### src/rtl/sgd_result_packer_pkg.sv
// Shared types and helpers for the SGD result packer: FSM states, output word
// geometry and the byte-length arithmetic used at job accept.
package sgd_pack_pkg;

  typedef enum logic [2:0] {
    IDLE,
    ISSUE,
    PACK,
    FLUSH,
    DONE
  } pack_state_e;

  localparam int OUT_W     = 512;
  localparam int OUT_BYTES = 64;

  // 33-bit sum so a beat count near 2^32 cannot wrap before the divide.
  function automatic logic [32:0] ceil_div_words(input logic [31:0] num_beats,
                                                 input int unsigned ratio);
    logic [32:0] sum;
    sum = {1'b0, num_beats} + 33'(ratio) - 33'd1;
    return sum / 33'(ratio);
  endfunction

  function automatic logic [31:0] words_to_bytes(input logic [32:0] words);
    if (words > 33'h3FF_FFFF) begin
      return 32'hFFFF_FFC0;
    end
    return {words[25:0], 6'b0};
  endfunction

endpackage

### src/rtl/sgd_result_packer_accum.sv
// Lane accumulator: collects IN_W beats into a 512-bit word and hands it out
// with a one-cycle strobe; lanes are zeroed whenever a word leaves.
module pack_lane_accum
  import sgd_pack_pkg::*;
#(
  parameter  int IN_W  = 256,
  localparam int RATIO = OUT_W / IN_W,
  localparam int IDX_W = (RATIO > 1) ? $clog2(RATIO) : 1
) (
  input  logic             clk_i,
  input  logic             rst_ni,
  input  logic             clear_i,
  input  logic             wr_en_i,
  input  logic [IN_W-1:0]  wr_data_i,
  input  logic             flush_i,
  output logic [IDX_W-1:0] lane_idx_o,
  output logic             word_full_o,
  output logic [OUT_W-1:0] word_o
);

  logic [OUT_W-1:0] lanes_q, lanes_d, word_q, word_d, merged;
  logic [IDX_W-1:0] idx_q, idx_d;
  logic             full_q, full_d;
  logic             wrap;

  assign wrap = (idx_q == IDX_W'(RATIO - 1));

  always_comb begin
    merged = lanes_q;
    for (int i = 0; i < RATIO; i++) begin
      if (IDX_W'(i) == idx_q) begin
        merged[i*IN_W +: IN_W] = wr_data_i;
      end
    end
  end

  // A completed word is copied out and the lanes cleared in the same edge,
  // so a new beat can land in lane 0 while the previous word is pushed.
  always_comb begin
    lanes_d = lanes_q;
    idx_d   = idx_q;
    word_d  = word_q;
    full_d  = 1'b0;
    if (clear_i) begin
      lanes_d = '0;
      idx_d   = '0;
    end else if (flush_i) begin
      word_d  = lanes_q;
      full_d  = 1'b1;
      lanes_d = '0;
      idx_d   = '0;
    end else if (wr_en_i) begin
      if (wrap) begin
        word_d  = merged;
        full_d  = 1'b1;
        lanes_d = '0;
        idx_d   = '0;
      end else begin
        lanes_d = merged;
        idx_d   = idx_q + IDX_W'(1);
      end
    end
  end

  always_ff @(posedge clk_i) begin
    if (!rst_ni) begin
      lanes_q <= '0;
      idx_q   <= '0;
      word_q  <= '0;
      full_q  <= 1'b0;
    end else begin
      lanes_q <= lanes_d;
      idx_q   <= idx_d;
      word_q  <= word_d;
      full_q  <= full_d;
    end
  end

  assign lane_idx_o  = idx_q;
  assign word_full_o = full_q;
  assign word_o      = word_q;

endmodule

### src/rtl/sgd_result_packer.sv
// Packs IN_W update beats into 512-bit send-back words and sequences one job.
// Optional per-job statistics ports are enabled with SGD_PACKER_STATS_EN.
module sgd_result_packer
  import sgd_pack_pkg::*;
#(
  parameter int IN_W  = 256,
  parameter int CNT_W = 32
) (
  input  logic             hbm_clk,
  input  logic             hbm_aresetn,
  input  logic             job_start,
  input  logic [63:0]      job_addr,
  input  logic [31:0]      job_num_beats,
  output logic             job_busy,
  output logic             job_done,
  input  logic             in_valid,
  input  logic [IN_W-1:0]  in_data,
  output logic             in_ready,
  output logic             start,
  output logic [63:0]      addr_x,
  output logic [31:0]      data_length,
  output logic [OUT_W-1:0] back_data,
  output logic             back_valid,
  input  logic             almost_full
`ifdef SGD_PACKER_STATS_EN
  ,
  output logic [31:0]      stat_words,
  output logic [31:0]      stat_stall
`endif
);

  localparam int RATIO = OUT_W / IN_W;
  localparam int IDX_W = (RATIO > 1) ? $clog2(RATIO) : 1;

  pack_state_e      state_q, state_d;
  logic [63:0]      addr_q;
  logic [31:0]      len_q;
  logic [CNT_W-1:0] num_q, cnt_q;
  logic             done_q;
  logic             accept, hs, last_beat, lane_wrap, flush, done_pulse;
  logic [IDX_W-1:0] lane_idx;
  logic             word_full;
  logic [OUT_W-1:0] word;

  assign accept    = (state_q == IDLE) && job_start;
  assign hs        = in_valid && in_ready;
  assign last_beat = hs && ((cnt_q + CNT_W'(1)) == num_q);
  assign lane_wrap = (lane_idx == IDX_W'(RATIO - 1));

  pack_lane_accum #(.IN_W(IN_W)) u_accum (
    .clk_i       (hbm_clk),
    .rst_ni      (hbm_aresetn),
    .clear_i     (accept),
    .wr_en_i     (hs),
    .wr_data_i   (in_data),
    .flush_i     (flush),
    .lane_idx_o  (lane_idx),
    .word_full_o (word_full),
    .word_o      (word)
  );

  always_ff @(posedge hbm_clk) begin
    if (!hbm_aresetn) begin
      state_q <= IDLE;
      addr_q  <= '0;
      len_q   <= '0;
      num_q   <= '0;
      cnt_q   <= '0;
      done_q  <= 1'b0;
    end else begin
      state_q <= state_d;
      done_q  <= done_pulse;
      if (accept) begin
        addr_q <= job_addr;
        len_q  <= words_to_bytes(ceil_div_words(job_num_beats, RATIO));
        num_q  <= CNT_W'(job_num_beats);
        cnt_q  <= '0;
      end else if (hs) begin
        cnt_q <= cnt_q + CNT_W'(1);
      end
    end
  end

  // A final beat that also fills the top lane skips FLUSH: that word is already out.
  always_comb begin
    state_d = state_q;
    case (state_q)
      IDLE:    if (job_start) state_d = ISSUE;
      ISSUE:   state_d = (num_q == '0) ? DONE : PACK;
      PACK:    if (last_beat) state_d = lane_wrap ? DONE : FLUSH;
      FLUSH:   state_d = DONE;
      DONE:    state_d = IDLE;
      default: state_d = IDLE;
    endcase
  end

  always_comb begin
    start      = (state_q == ISSUE);
    job_busy   = (state_q != IDLE);
    in_ready   = (state_q == PACK) && !almost_full && (cnt_q < num_q);
    flush      = (state_q == FLUSH);
    done_pulse = (state_q == DONE);
  end

  assign job_done    = done_q;
  assign addr_x      = addr_q;
  assign data_length = len_q;
  assign back_data   = word;
  assign back_valid  = word_full;

`ifdef SGD_PACKER_STATS_EN
  logic [31:0] words_q, stall_q;

  always_ff @(posedge hbm_clk) begin
    if (!hbm_aresetn) begin
      words_q <= '0;
      stall_q <= '0;
    end else if (accept) begin
      words_q <= '0;
      stall_q <= '0;
    end else begin
      if (word_full && (words_q != '1)) words_q <= words_q + 32'd1;
      if ((state_q == PACK) && in_valid && almost_full && (stall_q != '1)) begin
        stall_q <= stall_q + 32'd1;
      end
    end
  end

  assign stat_words = words_q;
  assign stat_stall = stall_q;
`endif

endmodule

### config.mk
export PLATFORM = ihp-sg13g2
export DESIGN_NAME = sgd_result_packer
export DESIGN_NICKNAME = d
export VERILOG_FILES = /design/src/rtl/sgd_result_packer_pkg.sv /design/src/rtl/sgd_result_packer_accum.sv /design/src/rtl/sgd_result_packer.sv
export SDC_FILE = /design/constraint.sdc
export NUM_CORES = 2
export LEC_CHECK = 0
export CAP_MARGIN = 25
export CORE_ASPECT_RATIO = 1.4
export CORE_UTILIZATION = 55
export CTS_BUF_LIST = sg13g2_buf_8
export DETAILED_ROUTE_END_ITERATION = 16
export DONT_BUFFER_PORTS = 1
export PLACE_DENSITY = 0.75
export SETUP_SLACK_MARGIN = 0.3
export SLEW_MARGIN = 10
export SYNTH_ARGS = -nofsm -noshare
export SYNTH_HDL_FRONTEND = slang
export SYNTH_SLANG_ARGS = --single-unit
### constraint.sdc
create_clock -name hbm_clk -period 2.43 [get_ports hbm_clk]
set_input_delay 0.3645 -clock hbm_clk [delete_from_list [all_inputs] [get_ports hbm_clk]]
set_output_delay 0.3645 -clock hbm_clk [all_outputs]
set_load 0.01 [all_outputs]
==> metrics <==
grt total ovfl 0; Final #Nets 7950; compound-cell area share of the yosys netlist 0.07720; Post-Syn Area per Cell 18.57 sq um; die area 0.2179 sq mm; total track usage 0.1512; Setup WS pre-CTS -0.1211 ns; Final Core Density 0.6812; Reg power frac 0.653; first-pass detailed-route iteration total 5; initial antenna violation count 5; Largest stage delay, worst path 0.22 ns; Critical Path Slowest Stage Cell dfrbpq_2; vias 47580; most used cell along the critical path buf_1; final hold vios 0; post-route minimum period 2.150 ns; outcome finished, violations left; Routed WL 266100 um; H-tree depth 5; gpl congestion 0.6552; Int Power 34.31 mW; largest net degree at the start of global routing 27; DP Wirelength 198600 um; worst skew pair latency 0.48 ns; worst reg2reg path startpoint cnt_q[23]; I/O pin cnt 970; xor/xnor share of the synthesized area 0.006809; via/cell ratio 6.251; crit-path max FO 8; maximum buffer depth of the clock tree 4; drc violations 0; die width 399.6 um; max-slew violations 0; final setup fails 0; Die Y 545.4 um; # port buffers 0; Pwr Density 329.2 mW/mm^2; num rows 134; Sw Share 0.1698; WL per Instance 34.96 um; Clk pin slew, worst setup/hold paths 0.04 ns; WS Path Type register to register; worst path arrival time 2.50 ns; setup slack, reg-to-reg 0.28 ns; CP endpoint kind register; worst vdd ir 0.01597 V; WP data required 2.78 ns; Clock Sinks 1184; synthesized cell area 0.1023 sq mm; Post-DRT Antenna Nets 0; fin crit share 0.8849; combinational cell fraction of total power 0.071; Initial Util 0.5553; ys flop type dfrbpq_1; max-fanout violation count 1; sw power 7.017 mW; non-filler instance count after layout 7611; number of global-route vias before repair 45490; failing checks fanout limit; Core Area 0.1843 sq mm; Root Buffer buf_8; RSZ-0062 raised after global routing true; Clk pwr share 0.277; Syn Inst Count 5511; Startpoint Class register; Cell variety after synth 36; Num CTS Buffers 197; drt initial violations 3938; global-route wire length before repair 375000 um; synthesis warning total 1; Final Cell Area 0.1255 sq mm; Inst Count DP 6953; Max Cap Viol 0; hold endpoint u_accum.word_o[248]; CTS tree built; Hold Path Origin in_data[248]; reg2reg path depth 16; Rel. slew slack 0.7382; r2r endpoint u_accum.word_o[72]; PnR worst setup slack 0.2797 ns; ratio of cells with drive above 1 in the final layout 0.07800; hold path cells 3; #FFs+latches synth 1184; clk_skew 0.01543 ns; slew at the pin with the worst max-slew slack 0.6564 ns; Lkg Pwr 4528 nW; sequential element share of the synthesized area 0.5668; post-synthesis simple-gate area fraction 0.1986; mux cell area share after synthesis 0.08670; critical path, cell by cell nand2b_1 -> nand3b_1 -> a221oi_1 -> a221oi_1 -> buf_2 -> buf_1 -> buf_1 -> a21oi_2 -> a21o_2 -> and2_2 -> buf_16 -> buf_1 -> buf_8 -> buf_8 -> buf_16 -> mux2_1; synthesis-to-layout area growth 22.69%; class of the worst hold path primary input to register; dpl cell area 0.1116 sq mm; FMAX 0.4651 GHz; Well Taps 0; largest family of logic cells by synthesized area simple AND/OR/NAND/NOR gates
[timing repair]
action                                   CTS  global route
endpoints found under the setup margin  1042           911
resized for setup                         88           328
setup buffers                             16            60
hold buffers                             354             7
endpoints found under the hold margin    378             7
pin swaps                                 11            57
[how the worst max path moves through the flow]
| stage | depth (start not counted) | end | slack [ns] | start |
|---|---|---|---|---|
| finish | 16 | u_accum.word_o[72] | 0.28 | cnt_q[23] |
| global route | 10 | in_ready | 0.08 | cnt_q[23] |
| CTS | 8 | in_ready | 0.24 | cnt_q[17] |
| detailed placement | 12 | u_accum.word_o[217] | -0.12 | num_q[21] |
| global placement | 4 | u_accum.word_o[336] | -0.51 | hbm_aresetn |
| floorplan | 14 | data_length[14] | 0.44 | job_num_beats[1] |
[cell type report]
cell class	count	area [sq um]
fillers	8155	58750
flip-flops and latches	1184	58050
multi-input cells	3685	37880
repair buffers	1298	15800
tie cells	1190	8637
clock buffers	209	4930
inverters	37	205.0
diodes	8	43.55
[logic make-up after synthesis]
family / Yosys count
compound gates: 846
xor+xnor: 48
buf+inv: 640
flops: 1184
mux: 489
other cells: 2
simple gates: 2302
[cells in the final DEF, fill, tap and decap left out, types with 291 or more instances in the layout]
master / instances
a21oi_1: 429
and2_1: 720
buf_1: 629
dfrbpq_1: 1157
dlygate4sd3_1: 361
mux2_1: 489
nand2_1: 745
nand3_1: 291
nand4_1: 322
o21ai_1: 359
tiehi: 1184
[Yosys cell counts (all sizes together) (30+ instances only)]
master / count / area (sq um)
nand2: 746 / 5414
xor2: 30 / 435.5
nand4: 322 / 3505
nand2b: 63 / 571.5
mux2: 489 / 8872
inv: 37 / 201.4
nor2: 41 / 304.8
a21oi: 456 / 4251
and2: 721 / 6541
nand3: 291 / 2640
buf: 603 / 6321
o21ai: 359 / 3257
dfrbpq: 1184 / 58000
[layer usage]
layer / GRT usage / vias to the layer above / routed length [um]
Metal5: 0.001204 / - / 898
Metal2: 0.3615 / 22280 / 127100
Metal1: - / 22790 / -
Metal4: 0.01735 / 70 / 21600
Metal3: 0.2372 / 2439 / 116500
[critical path, delay by kind of cell (launching register included)]
kind,cells,cell delay [ns]
buffers and inverters,8,0.72
AO/OA/AOI/OAI,4,0.53
AND/OR/NAND/NOR,3,0.40
flip-flops,1,0.22
multiplexers,1,0.16
[metrics by stage]
stage / hold slack (ns) / power [mW] / TNS (ns)
floorplan: 0.2545 / 28.76 / 0
global placement: 0.2632 / 29.22 / -86.40
detailed placement: 0.2645 / 29.34 / -4.091
CTS: 0.002023 / 40.91 / 0
global route: 0.001151 / 42.24 / 0
finish: 0.09889 / 41.33 / 0
[sequential cells by signal, indices dropped and copies added (netlist names)]
| name | flops |
|---|---|
| addr_x | 64 |
| cnt_q | 32 |
| data_length | 26 |
| job_done | 1 |
| num_q | 32 |
| state_q | 3 |
| u_accum.lane_idx_o | 1 |
| u_accum.lanes_q | 512 |
| u_accum.word_full_o | 1 |
| u_accum.word_o | 512 |
[power by group through the flow]
stage | Clock (mW) | Combinational (mW) | Sequential (mW)
after floorplan | 0 | 1.65 | 27.1
final | 11.4 | 2.92 | 27.0
after detailed placement | 0 | 2.10 | 27.2
after global placement | 0 | 1.99 | 27.2
after CTS | 11.4 | 2.57 | 27.0
after global routing | 12.1 | 3.15 | 27.0
Note: power is estimated with default switching activity, not from simulation.
